==> config.mk <==
export PLATFORM = asap7
export DESIGN_NAME = booth_pair_divider_flat
export DESIGN_NICKNAME = d
export VERILOG_FILES = /design/src/rtl/booth_pair_divider_if.sv /design/src/rtl/booth_pair_divider.sv /design/src/flat_wrapper.sv
export SDC_FILE = /design/constraint.sdc
export NUM_CORES = 1
export LEC_CHECK = 0
export BUFFER_PORTS_ARGS = -buffer_cell BUFx2_ASAP7_75t_R
export CORE_MARGIN = 2.5
export CORE_UTILIZATION = 33
export CORNER = TC
export DETAILED_ROUTE_END_ITERATION = 8
export PLACE_DENSITY = 0.59
export SLEW_MARGIN = 0
export SYNTH_ARGS = -nofsm -noshare
export SYNTH_HDL_FRONTEND = slang
export SYNTH_SLANG_ARGS = --single-unit
==> constraint.sdc <==
# times in ps, capacitances in fF
create_clock -name clk -period 600 [get_ports clk]
set_input_delay 60 -clock clk [delete_from_list [all_inputs] [get_ports clk]]
set_output_delay 60 -clock clk [all_outputs]
set_load 3 [all_outputs]
==> src/rtl/booth_pair_divider_if.sv <==
// Start/done handshake and operand/result bus for the sequential divider.
interface booth_pair_divider_if #(parameter int WIDTH = 8);
  logic             go;
  logic [WIDTH-1:0] dividend;
  logic [WIDTH-1:0] divisor;
  logic [WIDTH-1:0] quotient;
  logic [WIDTH-1:0] remainder;
  logic             over;
  logic             dz;
  logic [1:0]       state;

  // Controller side: issues operands and go, watches results.
  modport master (output go, dividend, divisor,
                  input  quotient, remainder, over, dz, state);
  // Divider side.
  modport slave  (input  go, dividend, divisor,
                  output quotient, remainder, over, dz, state);
endinterface

==> src/rtl/booth_pair_divider.sv <==
// Unsigned restoring divider, one quotient bit per clock.
// Shares the go/over/state handshake with the Booth multiplier.
module booth_pair_divider #(
  parameter int WIDTH = 8
) (
  input  logic                 clk,
  input  logic                 rst,
  booth_pair_divider_if.slave  bus
);
  localparam int CW = $clog2(WIDTH + 1);
  localparam logic [CW-1:0] LAST = CW'(WIDTH - 1);

  typedef enum logic [1:0] {IDLE = 2'd0, RUN = 2'd1, DONE = 2'd2} state_t;

  state_t           state_q, state_d;
  logic [WIDTH-1:0] q_q, q_d;       // dividend shifts out, quotient shifts in
  logic [WIDTH:0]   rem_q, rem_d;   // one guard bit so the trial can go negative
  logic [WIDTH-1:0] dvs_q, dvs_d;
  logic [CW-1:0]    cnt_q, cnt_d;
  logic             dz_q, dz_d;

  logic [WIDTH:0]   t, trial;

  // Shift the next dividend bit into the partial remainder and try a subtract.
  assign t     = {rem_q[WIDTH-1:0], q_q[WIDTH-1]};
  assign trial = t - {1'b0, dvs_q};

  // State and datapath registers; rst wins over everything.
  always_ff @(posedge clk) begin
    if (rst) begin
      state_q <= IDLE;
      q_q     <= '0;
      rem_q   <= '0;
      dvs_q   <= '0;
      cnt_q   <= '0;
      dz_q    <= 1'b0;
    end else begin
      state_q <= state_d;
      q_q     <= q_d;
      rem_q   <= rem_d;
      dvs_q   <= dvs_d;
      cnt_q   <= cnt_d;
      dz_q    <= dz_d;
    end
  end

  // Next-state and datapath update; everything holds unless a state acts on it.
  always_comb begin
    state_d = state_q;
    q_d     = q_q;
    rem_d   = rem_q;
    dvs_d   = dvs_q;
    cnt_d   = cnt_q;
    dz_d    = dz_q;
    case (state_q)
      IDLE: begin
        if (bus.go) begin
          cnt_d = '0;
          if (bus.divisor != '0) begin
            dvs_d   = bus.divisor;
            q_d     = bus.dividend;
            rem_d   = '0;
            dz_d    = 1'b0;
            state_d = RUN;
          end else begin
            // Divide-by-zero: publish the saturated result without iterating.
            q_d     = '1;
            rem_d   = {1'b0, bus.dividend};
            dz_d    = 1'b1;
            state_d = DONE;
          end
        end
      end
      RUN: begin
        cnt_d = cnt_q + CW'(1);
        if (!trial[WIDTH]) begin
          rem_d = trial;
          q_d   = {q_q[WIDTH-2:0], 1'b1};
        end else begin
          rem_d = t;
          q_d   = {q_q[WIDTH-2:0], 1'b0};
        end
        if (cnt_q == LAST) state_d = DONE;
      end
      DONE: begin
        // Hold until go drops so a held go cannot retrigger.
        if (!bus.go) state_d = IDLE;
      end
      default: state_d = IDLE;
    endcase
  end

  assign bus.quotient  = q_q;
  assign bus.remainder = rem_q[WIDTH-1:0];
  assign bus.dz        = dz_q;
  assign bus.over      = (state_q == DONE);
  assign bus.state     = state_q;

endmodule
==> src/flat_wrapper.sv <==
// flat-port wrapper written by rule: the top's interface ports become plain ports
module booth_pair_divider_flat 
#(
  parameter int WIDTH = 8
)
  (clk, rst, bus_go, bus_dividend, bus_divisor, bus_quotient, bus_remainder, bus_over, bus_dz, bus_state);
  booth_pair_divider_if #(.WIDTH(WIDTH)) bus_i ();
  input  logic clk;
  input  logic rst;
  input wire logic [$bits(bus_i.go)-1:0] bus_go;
  input wire logic [$bits(bus_i.dividend)-1:0] bus_dividend;
  input wire logic [$bits(bus_i.divisor)-1:0] bus_divisor;
  output wire logic [$bits(bus_i.quotient)-1:0] bus_quotient;
  output wire logic [$bits(bus_i.remainder)-1:0] bus_remainder;
  output wire logic [$bits(bus_i.over)-1:0] bus_over;
  output wire logic [$bits(bus_i.dz)-1:0] bus_dz;
  output wire logic [$bits(bus_i.state)-1:0] bus_state;
  assign bus_i.go = bus_go;
  assign bus_i.dividend = bus_dividend;
  assign bus_i.divisor = bus_divisor;
  assign bus_quotient = bus_i.quotient;
  assign bus_remainder = bus_i.remainder;
  assign bus_over = bus_i.over;
  assign bus_dz = bus_i.dz;
  assign bus_state = bus_i.state;
  booth_pair_divider #(.WIDTH(WIDTH)) u_core (.clk(clk), .rst(rst), .bus(bus_i));
endmodule
==> asap7_excerpts/config.mk <==
# From asap7/config.mk (excerpt)
# A value set with ?= is a default, which the design's own settings replace.
export DONT_USE_CELLS          = *x1p*_ASAP7* *xp*_ASAP7*
export DONT_USE_CELLS          += SDF* ICG*
export IO_PLACER_H             ?= M4
export IO_PLACER_V             ?= M5
export MIN_ROUTING_LAYER       ?= M2
export MIN_CLK_ROUTING_LAYER   ?= M4
export MAX_ROUTING_LAYER       ?= M7
==> asap7_excerpts/tech.lef <==
# From asap7/lef/asap7_tech_1x_201209.lef (excerpt)
LAYER M2
  TYPE ROUTING ;
  DIRECTION HORIZONTAL ;
  WIDTH 0.018 ;
  PITCH 0.045 0.036 ;
END M2
LAYER M3
  TYPE ROUTING ;
  DIRECTION VERTICAL ;
  PITCH 0.036 ;
  WIDTH 0.018 ;
END M3
LAYER M4
  TYPE ROUTING ;
  DIRECTION HORIZONTAL ;
  PITCH 0.048 ;
  WIDTH 0.024 ;
END M4
LAYER M5
  TYPE ROUTING ;
  DIRECTION VERTICAL ;
  PITCH 0.048 ;
  WIDTH 0.024 ;
END M5
LAYER M6
  TYPE ROUTING ;
  DIRECTION HORIZONTAL ;
  PITCH 0.064 ;
  WIDTH 0.032 ;
END M6
LAYER M7
  TYPE ROUTING ;
  DIRECTION VERTICAL ;
  PITCH 0.064 ;
  WIDTH 0.032 ;
  TYPE ROUTING ;
  DIRECTION VERTICAL ;
END M7
# From asap7/lef/asap7sc7p5t_28_R_1x_220121a.lef (excerpt)
SITE asap7sc7p5t
  CLASS CORE ;
  SIZE 0.054 BY 0.270 ;
END asap7sc7p5t
==> asap7_excerpts/setRC.tcl <==
# From asap7/setRC.tcl (excerpt)
# kohm/um and fF/um, for estimates until the routed wires are extracted.
set_layer_rc -layer M2 -resistance 4.62311E-02 -capacitance 1.84542E-01
set_layer_rc -layer M3 -resistance 3.63251E-02 -capacitance 1.53955E-01
set_layer_rc -layer M4 -resistance 2.03083E-02 -capacitance 1.89434E-01
set_layer_rc -layer M5 -resistance 1.93005E-02 -capacitance 1.71593E-01
set_layer_rc -layer M6 -resistance 1.18619E-02 -capacitance 1.76146E-01
set_layer_rc -layer M7 -resistance 1.25311E-02 -capacitance 1.47030E-01
set_wire_rc -signal -resistance 3.23151E-02 -capacitance 1.73323E-01
set_wire_rc -clock -resistance 5.13971E-02 -capacitance 1.44549E-01
==> asap7_excerpts/cells.lib <==
/* Excerpt of the cell library that the flow read, with its values unchanged. Cells: for some kinds
   of gate, the type with the most instances after synthesis of the first run. Some cells of the
   worst setup path after synthesis of the first run are included. Delay tables are given for some
   arcs of that path, cut to the rows and columns near its slews and loads. Where several tables fit
   an arc's edges, the slowest sets its delay; tables that set no delay on this path are left out.
   Further tables are examples, with their first few index points only. All files have the units and
   conditions of the first. Everything else is left out. */
/* asap7/lib/NLDM/asap7sc7p5t_AO_RVT_TT_nldm_211120.lib.gz */
library (asap7sc7p5t_AO_RVT_TT_nldm_211120) {
  delay_model : table_lookup;
  capacitive_load_unit (1,ff);
  leakage_power_unit : "1pW";
  time_unit : "1ps";
  voltage_unit : "1V";
  input_threshold_pct_fall : 50;
  input_threshold_pct_rise : 50;
  nom_temperature : 25;
  nom_voltage : 0.7;
  output_threshold_pct_fall : 50;
  output_threshold_pct_rise : 50;
  slew_lower_threshold_pct_fall : 10;
  slew_lower_threshold_pct_rise : 10;
  slew_upper_threshold_pct_fall : 90;
  slew_upper_threshold_pct_rise : 90;
  operating_conditions (PVT_0P7V_25C) {
    process : 1;
    temperature : 25;
    voltage : 0.7;
  }
  cell (AO21x1_ASAP7_75t_R) {
    area : 0.08748;
    leakage_power () {
      value : 121.333;
    }
    pin (Y) {
      direction : output;
      function : "(A1 * A2) + (B)";
    }
    pin (A1) {
      direction : input;
      capacitance : 0.556025;
    }
    pin (A2) {
      direction : input;
      capacitance : 0.57002;
    }
    pin (B) {
      direction : input;
      capacitance : 0.570737;
    }
  }
}
/* asap7/lib/NLDM/asap7sc7p5t_INVBUF_RVT_TT_nldm_220122.lib.gz */
library (asap7sc7p5t_INVBUF_RVT_TT_nldm_211120) {
  lu_table_template (delay_template_7x7_x1) {
    variable_1 : input_net_transition;
    variable_2 : total_output_net_capacitance;
  }
  cell (BUFx6f_ASAP7_75t_R) {
    area : 0.1458;
    pin (Y) {
      direction : output;
      function : "A";
      timing () {
        related_pin : "A";
        timing_sense : positive_unate;
        timing_type : combinational;
        cell_fall (delay_template_7x7_x1) {
          index_1 ("10, 20");
          index_2 ("5.76, 11.52, 23.04");
          values ( \
            "19.9362, 23.7036, 30.4251", \
            "23.4789, 27.2467, 33.9522" \
          );
        }
      }
    }
    pin (A) {
      direction : input;
      capacitance : 1.20287;
    }
  }
  cell (INVx1_ASAP7_75t_R) {
    area : 0.04374;
    leakage_power () {
      value : 51.1588;
    }
    pin (Y) {
      direction : output;
      function : "!A";
      timing () {
        related_pin : "A";
        timing_sense : negative_unate;
        timing_type : combinational;
        cell_rise (delay_template_7x7_x1) {
          index_1 ("20, 40");
          index_2 ("1.44, 2.88");
          values ( \
            "15.2686, 21.1646", \
            "20.6986, 28.2361" \
          );
        }
      }
    }
    pin (A) {
      direction : input;
      capacitance : 0.619928;
    }
  }
}
/* asap7/lib/NLDM/asap7sc7p5t_OA_RVT_TT_nldm_211120.lib.gz */
library (asap7sc7p5t_OA_RVT_TT_nldm_211120) {
  lu_table_template (delay_template_7x7_x1) {
    variable_1 : input_net_transition;
    variable_2 : total_output_net_capacitance;
  }
  cell (OA211x2_ASAP7_75t_R) {
    area : 0.11664;
    leakage_power () {
      value : 158.446;
    }
    pin (Y) {
      direction : output;
      function : "(A1 * B * C) + (A2 * B * C)";
    }
    pin (A1) {
      direction : input;
      capacitance : 0.488092;
    }
    pin (A2) {
      direction : input;
      capacitance : 0.516908;
    }
    pin (B) {
      direction : input;
      capacitance : 0.393812;
    }
    pin (C) {
      direction : input;
      capacitance : 0.404454;
    }
  }
  cell (OA31x2_ASAP7_75t_R) {
    area : 0.2187;
    pin (Y) {
      direction : output;
      function : "(A1 * B1) + (A2 * B1) + (A3 * B1)";
      timing () {
        related_pin : "A2";
        timing_sense : positive_unate;
        timing_type : combinational;
        cell_rise (delay_template_7x7_x1) {
          index_1 ("10, 20, 40");
          index_2 ("1.44, 2.88, 5.76");
          values ( \
            "27.3955, 31.3509, 38.0123", \
            "30.4807, 34.4155, 41.0801", \
            "36.6358, 40.5622, 47.238" \
          );
        }
      }
    }
    pin (A1) {
      direction : input;
      capacitance : 0.881756;
    }
    pin (A2) {
      direction : input;
      capacitance : 0.886317;
    }
    pin (A3) {
      direction : input;
      capacitance : 1.06364;
    }
    pin (B1) {
      direction : input;
      capacitance : 0.5018;
    }
  }
}
/* asap7/lib/NLDM/asap7sc7p5t_SEQ_RVT_TT_nldm_220123.lib */
library (asap7sc7p5t_SEQ_RVT_TT_nldm_220123) {
  lu_table_template (delay_template_7x7) {
    variable_1 : input_net_transition;
    variable_2 : total_output_net_capacitance;
  }
  power_lut_template (passive_power_template_7x1) {
    variable_1 : input_transition_time;
  }
  cell (DFFHQNx1_ASAP7_75t_R) {
    area : 0.2916;
    leakage_power () {
      value : 229.737;
    }
    pin (QN) {
      direction : output;
      function : "IQN";
      timing () {
        related_pin : "CLK";
        timing_sense : non_unate;
        timing_type : rising_edge;
        cell_fall (delay_template_7x7) {
          index_1 ("5, 10, 20");
          index_2 ("0.72, 1.44, 2.88, 5.76");
          values ( \
            "45.3965, 50.6291, 58.9449, 71.3712", \
            "47.1353, 52.3665, 60.6831, 73.1098", \
            "50.4067, 55.6394, 63.9543, 76.3841" \
          );
        }
      }
    }
    pin (CLK) {
      direction : input;
      capacitance : 0.474736;
      internal_power () {
        when : "(!D * !QN)";
        fall_power (passive_power_template_7x1) {
          index_1 ("5, 10");
          values ( \
            "0.573837, 0.570405" \
          );
        }
      }
    }
    pin (D) {
      direction : input;
      capacitance : 0.558822;
    }
    ff (IQN,IQNN) {
      clocked_on : "CLK";
      next_state : "!D";
    }
  }
}
/* asap7/lib/NLDM/asap7sc7p5t_SIMPLE_RVT_TT_nldm_211120.lib.gz */
library (asap7sc7p5t_SIMPLE_RVT_TT_nldm_211120) {
  lu_table_template (delay_template_7x7_x1) {
    variable_1 : input_net_transition;
    variable_2 : total_output_net_capacitance;
  }
  cell (AND3x1_ASAP7_75t_R) {
    area : 0.08748;
    pin (Y) {
      direction : output;
      function : "(A * B * C)";
      timing () {
        related_pin : "A";
        timing_sense : positive_unate;
        timing_type : combinational;
        cell_rise (delay_template_7x7_x1) {
          index_1 ("20, 40");
          index_2 ("0.72, 1.44");
          values ( \
            "26.0651, 29.7847", \
            "30.938, 34.7693" \
          );
        }
      }
    }
    pin (A) {
      direction : input;
      capacitance : 0.589755;
    }
    pin (B) {
      direction : input;
      capacitance : 0.553015;
    }
    pin (C) {
      direction : input;
      capacitance : 0.55229;
    }
  }
  cell (MAJx2_ASAP7_75t_R) {
    area : 0.13122;
    pin (Y) {
      direction : output;
      function : "(A * B) + (A * C) + (B * C)";
      timing () {
        related_pin : "C";
        timing_sense : positive_unate;
        timing_type : combinational;
        when : "(!A * B)";
        cell_fall (delay_template_7x7_x1) {
          index_1 ("40, 80, 160");
          index_2 ("1.44, 2.88");
          values ( \
            "36.8218, 40.3671", \
            "44.6411, 48.3506", \
            "55.4399, 59.5234" \
          );
        }
      }
    }
    pin (A) {
      direction : input;
      capacitance : 0.597618;
    }
    pin (B) {
      direction : input;
      capacitance : 1.12771;
    }
    pin (C) {
      direction : input;
      capacitance : 0.95901;
    }
  }
  cell (NAND3x2_ASAP7_75t_R) {
    area : 0.2916;
    pin (Y) {
      direction : output;
      function : "(!A) + (!B) + (!C)";
      timing () {
        related_pin : "B";
        timing_sense : negative_unate;
        timing_type : combinational;
        cell_rise (delay_template_7x7_x1) {
          index_1 ("10, 20, 40");
          index_2 ("2.88, 5.76");
          values ( \
            "17.2823, 23.2594", \
            "20.8976, 26.8154", \
            "27.7696, 34.2778" \
          );
        }
      }
    }
    pin (A) {
      direction : input;
      capacitance : 2.64384;
    }
    pin (B) {
      direction : input;
      capacitance : 2.58437;
    }
    pin (C) {
      direction : input;
      capacitance : 2.38467;
    }
  }
}
* Use of the excerpt's cells after synthesis of the first run *
instances and area
  library cell      number  total area (µm²)
  DFFHQNx1          31      9.040
  INVx1             30      1.312
  AO21x1            19      1.662
  OA211x2           18      2.100
  AND3x1            15      1.312
  OA31x2            2       0.437
  BUFx6f            2       0.292
  MAJx2             2       0.262
  NAND3x2           1       0.292
  other types (27)  140     15.280
  total             260     31.989

* Cell delays on the worst setup path before layout of the first run *
Ideal clock, no wire load.

launch
  kind = register to register
  launch clock arrival = 0.0 ps

arcs
  library cell  pins     edge in and out  slew at the input (ps)  load (fF)  arc delay (ps)  arrival at the output (ps)
  DFFHQNx1      CLK->QN  rise->fall       0.0                     1.53       49.4            49.4
  INVx1         A->Y     fall->rise       25.6                    1.47       16.9            66.3
  AND2x2        A->Y     rise->rise       19.6                    1.49       23.2            89.5
  FAx1          CI->CON  rise->fall       12.7                    2.47       26.9            116.5
  MAJx2         C->Y     fall->fall       47.0                    1.10       37.3            153.8
  OA211x2       A2->Y    fall->fall       11.5                    3.01       37.6            191.4
  OR4x1         C->Y     fall->fall       20.9                    1.20       42.0            233.3
  BUFx6f        A->Y     fall->fall       17.9                    7.31       23.7            257.1
  NAND3x2       B->Y     fall->rise       13.1                    3.56       19.8            276.9
  AND3x1        A->Y     rise->rise       38.0                    0.87       31.3            308.1
  OA31x2        A2->Y    rise->rise       14.8                    0.56       26.5            334.6

end of the path
  data arrival time = 334.6 ps
  data required time = 580.3 ps
  setup slack = 245.7 ps

==> impl_metrics.env, run 1 <==
export IMPL_post_cts_setup_buffer_count=0
export IMPL_cpMaxStageDelayCell="OR4x1"
export IMPL_setup_viol=0
export IMPL_fin_area_um2=36.28
export IMPL_hpwl_um=582.2
export IMPL_synth_avg_cell_area_um2=0.1230
export IMPL_synth_xor_area_share=0.05196
export IMPL_die_w_um=14.85
export IMPL_drive_above_1_share=0.4021
export IMPL_netlist_area_um2=31.99
export IMPL_die_h_um=14.85
export IMPL_p_per_area_nw_per_um2=5203
export IMPL_routedWlPerCell_um=2.080
export IMPL_rr_endpoint="u_core.rem_q[5]"
export IMPL_insertion_delay_ps=51
export IMPL_preCtsSetupSlack_ps=215.0
export IMPL_synth_ff_type="DFFHQNx1"
export IMPL_tns_ps=0
export IMPL_nNetsFinal=311
export IMPL_grt_pass1_vias=2380
export IMPL_first_pass_iters=4
export IMPL_num_io_pins=39
export IMPL_worst_slack_ps=209.7
export IMPL_grt_max_degree=28
export IMPL_p_comb_frac=0.402
export IMPL_synth_seq_area_share=0.2826
export IMPL_yosys_area_share_simple=0.2438
export IMPL_worst_r2r_path_depth=9
export IMPL_slew_viol_final=0
export IMPL_min_delay_start="rst"
export IMPL_cp_end_kind="register"
export IMPL_synthAdderAreaFrac=0.01459
export IMPL_total_power_uw=188.7
export IMPL_holdPathEnd="u_core.cnt_q[1]"
export IMPL_path_cells="INVx1 > AND2x2 > FAx1 > MAJx2 > OA211x2 > OR4x1 > NAND3x2 > AND5x1 > OR3x2"
export IMPL_synth_seq_cells=31
export IMPL_max_freq_ghz=2.562
export IMPL_synth_async_reset_ratio=0
export IMPL_drt_iter0_drc=89
export IMPL_post_cts_resized=0
export IMPL_synth_comb_area_leader="compound AO/OA/AOI/OAI gates"
export IMPL_crit_fanout=9
export IMPL_leakagePower_nw=29.19
export IMPL_timing_rr_start="u_core.dvs_q[0]"
export IMPL_cts_tree="done"
export IMPL_start_util=0.3463
export IMPL_coreArea_um2=92.36
export IMPL_outcome="completed"
export IMPL_switching_share=0.3492
export IMPL_routed_wl_um=751
export IMPL_critPathArrivalTime_ps=431
export IMPL_layout_common_cells="43 x BUFx2, 31 x DFFHQNx1, 30 x INVx1"
export IMPL_holdCritPathClass="input port to register"
export IMPL_yosysUniqueCellTypes=36
export IMPL_grtUsageTotal=0.04043
export IMPL_cts_buffers=5
export IMPL_worst_slew_pin_slew_ps=184.6
export IMPL_mostFrequentLayoutCell="BUFx2"
export IMPL_dpl_cell_count=354
export IMPL_netlist_instances=260
export IMPL_path_class="register to register"
export IMPL_p_sw_uw=65.90
export IMPL_cts_sinks=31
export IMPL_syn_to_final_growth_pct=13.40
export IMPL_fill_cells=484
export IMPL_cts_htree_levels=2
export IMPL_gp_routability_congestion=0.5549
export IMPL_rsz0062_at_grt="false"
export IMPL_regArea_um2=9.040
export IMPL_intPower_uw=122.8
export IMPL_power_frac_clock=0.209
export IMPL_path_clk_slew_ps=30
export IMPL_synthesis_nets=280
export IMPL_max_slew_margin=0.4231
export IMPL_antenna_left=0
export IMPL_min_period_ps=390.3
export IMPL_start_kind="register"
export IMPL_cts_hold_buf=0
export IMPL_final_setup_skew_ps=3.815
export IMPL_final_util=0.3927
export IMPL_antenna_cells=0
export IMPL_final_hold_viol_count=0
export IMPL_max_vdd_ir_drop_v=0.001174
export IMPL_multi_input_area_um2=20.24
export IMPL_seqPwrFrac=0.389
export IMPL_drc_errors=0
export IMPL_drv_cap=0
export IMPL_num_vias=2471
export IMPL_synth_compound_area_share=0.3222
export IMPL_worst_ep_required_time_ps=640
export IMPL_fin_cells=361
export IMPL_root_buffer="BUFx2"
export IMPL_period_share=0.6506
export IMPL_whs_ps=35.37
export IMPL_max_stage_delay_ps=69
export IMPL_cts_max_path_buffers=2
export IMPL_vias_per_cell=6.845
export IMPL_post_dp_cell_area_um2=35.59
export IMPL_ys_warn_count=1
export IMPL_hold_path_depth=2
export IMPL_die_area_um2=220.4
export IMPL_grt_pass1_wl_um=1176
export IMPL_port_buffers=38
export IMPL_grt_overflow=0
export IMPL_ff2ff_setup_slack_ps=210
export IMPL_fp_row_count=35
worst max-delay path, delay by kind of cell, from the launching register on:
| family | cells | cell delay [ps] |
|---|---|---|
| AO/OA/AOI/OAI | 1 | 38 |
| adder cells (fa/ha/maj) | 2 | 67 |
| buffers and inverters | 1 | 18 |
| flip-flops | 1 | 60 |
| AND/OR/NAND/NOR | 5 | 196 |
registers in the layout, indices dropped and copies added (netlist names):
name,count
u_core.bus.quotient,8
u_core.dvs_q,8
u_core.rem_q,8
u_core.cnt_q,4
u_core.bus.state,2
u_core.bus.dz,1
power by group through the flow:
stage | logic (mW) | registers (mW) | clock network, mW
2_1_floorplan | 0.0671 | 0.0744 | 0
3_3_place_gp | 0.0760 | 0.0760 | 0
3_5_place_dp | 0.0760 | 0.0761 | 0
4_1_cts | 0.0763 | 0.0734 | 0.0404
5_1_grt | 0.0799 | 0.0738 | 0.0423
6_report | 0.0759 | 0.0733 | 0.0395
synthesized netlist by cell type, types with 2 or more instances:
cell type | number | area, um^2
BUFx6f | 2 | 0.2916
AND2x2 | 16 | 1.400
AND5x1 | 4 | 0.4666
NOR2x1 | 8 | 0.6998
XNOR2x1 | 4 | 0.6998
AOI21x1 | 9 | 1.050
OA31x2 | 2 | 0.4374
AO221x1 | 8 | 1.166
OAI21x1 | 4 | 0.4666
NAND2x1 | 10 | 0.8748
INVx1 | 30 | 1.312
MAJx2 | 2 | 0.2624
AND4x1 | 2 | 0.2041
OR2x2 | 4 | 0.3499
INVx2 | 2 | 0.1166
AO32x1 | 3 | 0.3499
BUFx2 | 11 | 0.8019
AO22x1 | 4 | 0.5249
AO21x1 | 19 | 1.662
XNOR2x2 | 6 | 0.9623
DFFHQNx1 | 31 | 9.040
AND3x1 | 15 | 1.312
OR4x1 | 4 | 0.4082
OA211x2 | 18 | 2.100
AO31x2 | 2 | 0.4666
NOR3x1 | 3 | 0.4811
OA21x2 | 16 | 1.633
AOI211x1 | 2 | 0.3499
OR3x1 | 12 | 1.050
layout make-up:
| type | count | area share |
|---|---|---|
| inverters | 33 | 0.04140 |
| repair buffers | 38 | 0.07637 |
| clock buffers | 7 | 0.01889 |
| multi-input cells | 182 | 0.5579 |
| flip-flops and latches | 31 | 0.2492 |
| well taps | 70 | 0.05627 |
metal layers:
layer | vias up | share of wire | wire length [um] | GRT usage
M6 | 0 | 0 | 0 | 0
M4 | 45 | 0.065 | 49 | 0.01276
M3 | 125 | 0.51 | 380 | 0.08338
M7 | - | 0 | 0 | 0
M1 | 982 | - | - | -
M5 | 0 | 0.063 | 47 | 0.01868
M2 | 1319 | 0.36 | 273 | 0.08087
worst max path at each step:
stage / cells past startpoint / startpoint / end
2_1_floorplan: 10 / u_core.dvs_q[0] / u_core.rem_q[7]
3_3_place_gp: 9 / u_core.dvs_q[0] / u_core.rem_q[7]
3_5_place_dp: 9 / u_core.dvs_q[0] / u_core.rem_q[7]
4_1_cts: 9 / u_core.dvs_q[0] / u_core.rem_q[5]
5_1_grt: 9 / u_core.dvs_q[0] / u_core.rem_q[5]
6_report: 9 / u_core.dvs_q[0] / u_core.rem_q[5]
cells by family after synthesis:
logic type / after synthesis
compound gates: 88
xor+xnor: 10
fa+ha+maj: 3
buf+inv: 47
flops: 31
simple gates: 81
No activity file was read; power rests on OpenSTA's default activity.
==> inputs of run 2 (changes only) <==
==> constraint.sdc (replaced) <==
# times in ps, capacitances in fF
create_clock -name clk -period 380 [get_ports clk]
set_input_delay 38 -clock clk [delete_from_list [all_inputs] [get_ports clk]]
set_output_delay 38 -clock clk [all_outputs]
set_load 3 [all_outputs]
==> run 2 against run 1 <==
Effect of this change:
- hold slack lost 22 ps
- clock skew increased by 1.6 ps
- via count up 2.9%
- final area increased by 3.5%
- clock power is 70% higher
- sequential power up 56%
- largest power group unchanged
- final cell count is 3.9% higher
- critical path type unchanged
- global-route usage is 0.12 points higher
==> impl_metrics.env, run 2 (synthesis gave the netlist of run 1 again) <==
export IMPL_drc_errors=0
export IMPL_cts_htree_levels=2
export IMPL_worst_slew_pin_slew_ps=119.3
export IMPL_cts_buffers=5
export IMPL_antenna_left=0
export IMPL_grt_pass1_wl_um=1203
export IMPL_final_hold_viol_count=0
export IMPL_max_slew_margin=0.6273
export IMPL_tns_ps=0
export IMPL_grt_max_degree=18
export IMPL_drv_cap=0
export IMPL_fin_cells=375
export IMPL_cts_tree="done"
export IMPL_cpMaxStageDelayCell="OR4x2"
export IMPL_max_stage_delay_ps=61
export IMPL_grtUsagem2=0.08664
export IMPL_gr_usage_m4=0.01207
export IMPL_vias_per_cell=6.781
export IMPL_multi_input_area_um2=20.25
export IMPL_final_util=0.4066
export IMPL_cts_sinks=31
export IMPL_slew_viol_final=0
export IMPL_grt_pass1_vias=2360
export IMPL_die_area_um2=220.4
export IMPL_syn_to_final_growth_pct=17.41
export IMPL_mostFrequentLayoutCell="BUFx2"
export IMPL_path_class="register to register"
export IMPL_coreArea_um2=92.36
export IMPL_drive_above_1_share=0.4328
export IMPL_die_h_um=14.85
export IMPL_total_power_uw=309.4
export IMPL_antenna_cells=0
export IMPL_busiest_layer="M2"
export IMPL_period_share=0.9686
export IMPL_start_kind="register"
export IMPL_dpl_cell_count=367
export IMPL_path_clk_slew_ps=34
export IMPL_p_per_area_nw_per_um2=8238
export IMPL_critPathArrivalTime_ps=407
export IMPL_routedWlPerCell_um=2.059
export IMPL_fin_area_um2=37.56
export IMPL_max_vdd_ir_drop_v=0.001786
export IMPL_outcome="completed"
export IMPL_setup_viol=0
export IMPL_routed_wl_um=772
export IMPL_fill_cells=514
export IMPL_num_io_pins=39
export IMPL_root_buffer="BUFx2"
export IMPL_post_cts_setup_buffer_count=0
export IMPL_hpwl_um=607.3
export IMPL_worst_slack_ps=11.93
export IMPL_rsz0062_at_grt="false"
export IMPL_drt_iter0_drc=83
export IMPL_holdCritPathClass="input port to register"
export IMPL_crit_fanout=5
export IMPL_max_freq_ghz=2.717
export IMPL_port_buffers=38
export IMPL_final_setup_skew_ps=5.441
export IMPL_first_pass_iters=4
export IMPL_cp_end_kind="register"
export IMPL_path_cells="INVx1 > AND2x2 > FAx1 > MAJx2 > OA211x2 > OR4x2 > BUFx6f > AO32x1 > XNOR2x1 > AOI21x1"
export IMPL_die_w_um=14.85
export IMPL_preCtsSetupSlack_ps=6.044
export IMPL_worst_ep_required_time_ps=419
export IMPL_grt_use_m3=0.08258
export IMPL_post_dp_cell_area_um2=36.73
export IMPL_gp_routability_congestion=0.5546
export IMPL_cts_max_path_buffers=2
export IMPL_grtUsageTotal=0.04161
export IMPL_whs_ps=12.88
export IMPL_regArea_um2=9.040
export IMPL_num_vias=2543
export IMPL_fp_row_count=35
export IMPL_layout_common_cells="43 x BUFx2, 31 x DFFHQNx1, 30 x INVx1"
export IMPL_min_period_ps=368.1
export IMPL_start_util=0.3463
export IMPL_insertion_delay_ps=53
export IMPL_grt_overflow=0
export IMPL_nNetsFinal=324
export IMPL_leakagePower_nw=31.46
## run 2: where the power goes
| group | switching [mW] | leakage, nW | internal (mW) |
|---|---|---|---|
| Clock | 0.0371 | 0.861 | 0.0302 |
| Sequential | 0.00740 | 6.96 | 0.106 |
| Combinational | 0.0649 | 23.6 | 0.0632 |
| Total | 0.109 | 31.5 | 0.200 |
## run 2: area by class of cell
| type | count | share of cell area |
|---|---|---|
| multi-input combinational | 182 | 0.5392 |
| timing repair buffer | 51 | 0.1056 |
| clock inverter | 1 | 0.001941 |
| sequential | 31 | 0.2407 |
| clock buffer | 7 | 0.01825 |
| inverter | 33 | 0.03998 |
| tap | 70 | 0.05435 |
## run 2: metal layers
metal,wire length (um),up-vias
M7,0,-
M6,0,0
M5,52,0
M4,42,38
M3,380,131
M2,295,1364
M1,-,1010
## run 2: what timing repair did
action / in CTS / in global routing
endpoints found under the setup margin: 0 / 2
resized for setup: 0 / 2
hold buffers: 0 / 0
## run 2: final timing paths
kind / start / to / slack [ps] / cells past startpoint
max: u_core.dvs_q[0] / u_core.rem_q[3] / 12 / 10
min: rst / u_core.cnt_q[1] / 13 / 2
max reg2reg: u_core.dvs_q[0] / u_core.rem_q[3] / 12 / 10
min reg2reg: u_core.cnt_q[3] / u_core.bus.state[0] / 73 / 2
## run 2: critical path: cells and delay by family, from the launching register on
family | cells | cell delay [ps]
buffers and inverters | 2 | 44
XOR/XNOR | 1 | 24
adder cells (fa/ha/maj) | 2 | 59
AND/OR/NAND/NOR | 2 | 84
flip-flops | 1 | 60
AO/OA/AOI/OAI | 3 | 83
==> inputs of run 3 (changes only) <==
--- a/config.mk
+++ b/config.mk
@@ -7,10 +7,10 @@
 export LEC_CHECK = 0
 export BUFFER_PORTS_ARGS = -buffer_cell BUFx2_ASAP7_75t_R
 export CORE_MARGIN = 2.5
-export CORE_UTILIZATION = 33
+export CORE_UTILIZATION = 30
 export CORNER = TC
 export DETAILED_ROUTE_END_ITERATION = 8
-export PLACE_DENSITY = 0.59
+export PLACE_DENSITY = 0.55
 export SLEW_MARGIN = 0
 export SYNTH_ARGS = -nofsm -noshare
 export SYNTH_HDL_FRONTEND = slang
==> run 3 against run 2 <==
Effect of this change:
- combinational power about the same
- maximum frequency about the same
- final area up 1.6%
- clock power up 26%
- critical path type unchanged
- register-to-register slack about the same
- die area up 6.6%
- count of clock-buffer cells in the layout up 1
- via count up 0.59%
- sequential share of layout area down 0.38 points
- hold slack better by 0.38 ps
==> impl_metrics.env, run 3 (synthesis gave the netlist of run 1 again) <==
export IMPL_grtUsageTotal=0.04079
export IMPL_holdCritPathClass="input port to register"
export IMPL_rr_endpoint="u_core.rem_q[5]"
export IMPL_grt_max_degree=20
export IMPL_routed_wl_um=790
export IMPL_hold_path_depth=2
export IMPL_slew_viol_final=0
export IMPL_drc_errors=0
export IMPL_hpwl_um=618.2
export IMPL_layout_common_cells="43 x BUFx2, 31 x DFFHQNx1, 30 x INVx1"
export IMPL_final_hold_viol_count=0
export IMPL_crit_end="u_core.rem_q[5]"
export IMPL_max_slew_margin=0.6091
export IMPL_fill_cells=544
export IMPL_leakagePower_nw=32.24
export IMPL_path_clk_slew_ps=33
export IMPL_die_h_um=15.33
export IMPL_total_power_uw=327.3
export IMPL_grt_overflow=0
export IMPL_insertion_delay_ps=53
export IMPL_num_vias=2558
export IMPL_cts_max_path_buffers=2
export IMPL_final_setup_skew_ps=5.282
export IMPL_num_io_pins=39
export IMPL_start_kind="register"
export IMPL_drive_above_1_share=0.4383
export IMPL_cp_end_kind="register"
export IMPL_grt_pass1_wl_um=1223
export IMPL_crit_fanout=8
export IMPL_worst_slew_pin_slew_ps=125.1
export IMPL_cts_tree="done"
export IMPL_cts_hold_buf=0
export IMPL_rsz0062_at_grt="false"
export IMPL_min_period_ps=367.9
export IMPL_routedWlPerCell_um=2.068
export IMPL_outcome="completed"
export IMPL_cts_sinks=31
export IMPL_mostFrequentLayoutCell="BUFx2"
export IMPL_p_per_area_nw_per_um2=8577
export IMPL_setup_viol=0
export IMPL_tns_ps=0
export IMPL_first_pass_iters=4
export IMPL_path_class="register to register"
export IMPL_worst_ep_required_time_ps=422
export IMPL_nNetsFinal=327
export IMPL_drt_iter0_drc=71
export IMPL_antenna_left=0
export IMPL_antenna_cells=0
export IMPL_grt_pass1_vias=2402
export IMPL_die_w_um=15.33
export IMPL_cts_htree_levels=2
export IMPL_syn_to_final_growth_pct=19.28
export IMPL_start_util=0.3121
export IMPL_max_vdd_ir_drop_v=0.002360
export IMPL_timing_rr_start="u_core.dvs_q[0]"
export IMPL_critPathArrivalTime_ps=410
export IMPL_ff2ff_setup_slack_ps=12
export IMPL_worst_r2r_path_depth=9
export IMPL_die_area_um2=234.9
export IMPL_cts_buffers=5
export IMPL_period_share=0.9682
export IMPL_drv_cap=0
export IMPL_gp_routability_congestion=0.5335
export IMPL_max_freq_ghz=2.718
export IMPL_vias_per_cell=6.696
export IMPL_root_buffer="BUFx2"
export IMPL_port_buffers=38
export IMPL_fp_row_count=37
export IMPL_coreArea_um2=102.5
export IMPL_startpoint="u_core.dvs_q[0]"
-- run 3: what timing repair did --
| action | 4_1_cts | 5_1_grt |
|---|---|---|
| pin swaps | 0 | 1 |
| setup endpoints to repair | 1 | 1 |
| hold endpoints to repair | 0 | 0 |
| setup buffers | 0 | 2 |
| gates resized for setup | 1 | 0 |
-- run 3: final cells by class --
cell class                      count  area [um^2]  share of cell area
Tap cell                           74        2.158             0.05655
Clock buffer                        8        1.035             0.02713
Multi-Input combinational cell    182        20.25              0.5308
Timing Repair Buffer               54        4.170              0.1093
Sequential cell                    31        9.040              0.2369
Inverter                           33        1.502             0.03936
-- run 3: how the worst min path moves through the flow --
stage,from,end,slack [ps]
after floorplan,bus_divisor[0],u_core.dvs_q[0],57
after global placement,rst,u_core.bus.state[0],74
after detailed placement,rst,u_core.bus.state[0],73
after CTS,rst,u_core.bus.state[0],9
after global routing,bus_divisor[3],u_core.dvs_q[3],10
final,rst,u_core.bus.state[0],13
-- run 3: report_power, final --
group / internal [mW] / total [mW] / switching (mW)
sequential: 0.106 / 0.113 / 0.00700
combinational: 0.0632 / 0.129 / 0.0658
clock: 0.0489 / 0.0848 / 0.0359
-- run 3: worst max-delay path, stage by stage, from the launching register on --
cell and delay, ps:
DFFHQNx1 58, INVx1 18, AND2x2 24, FAx1 22, MAJx2 36, OA211x2 39, OR4x2 64, NAND3x2 31
AND5x1 45, OR3x2 18
-- run 3: per-stage QoR --
stage               cell area, um^2  utilization  setup WS (ps)  instances  hold WS, ps
floorplan                     31.99            -          25.68        260        57.40
global placement              36.93       0.3603          8.419        372        73.97
detailed placement            36.93       0.3603          4.485        372        72.84
CTS                           37.98       0.3706          9.847        380        9.022
global route                  38.16       0.3723          1.262        382        9.640
finish                        38.16       0.3723          12.07        382        13.26
-- run 3: per-layer routing --
| layer | part of all wire | track usage | up-vias | wire (um) |
|---|---|---|---|---|
| M1 | - | - | 1014 | - |
| M2 | 0.39 | 0.08513 | 1379 | 306 |
| M3 | 0.47 | 0.08054 | 128 | 373 |
| M4 | 0.065 | 0.01324 | 37 | 51 |
| M5 | 0.073 | 0.01953 | 0 | 58 |
| M6 | 0 | 0 | 0 | 0 |
| M7 | 0 | 0 | - | 0 |
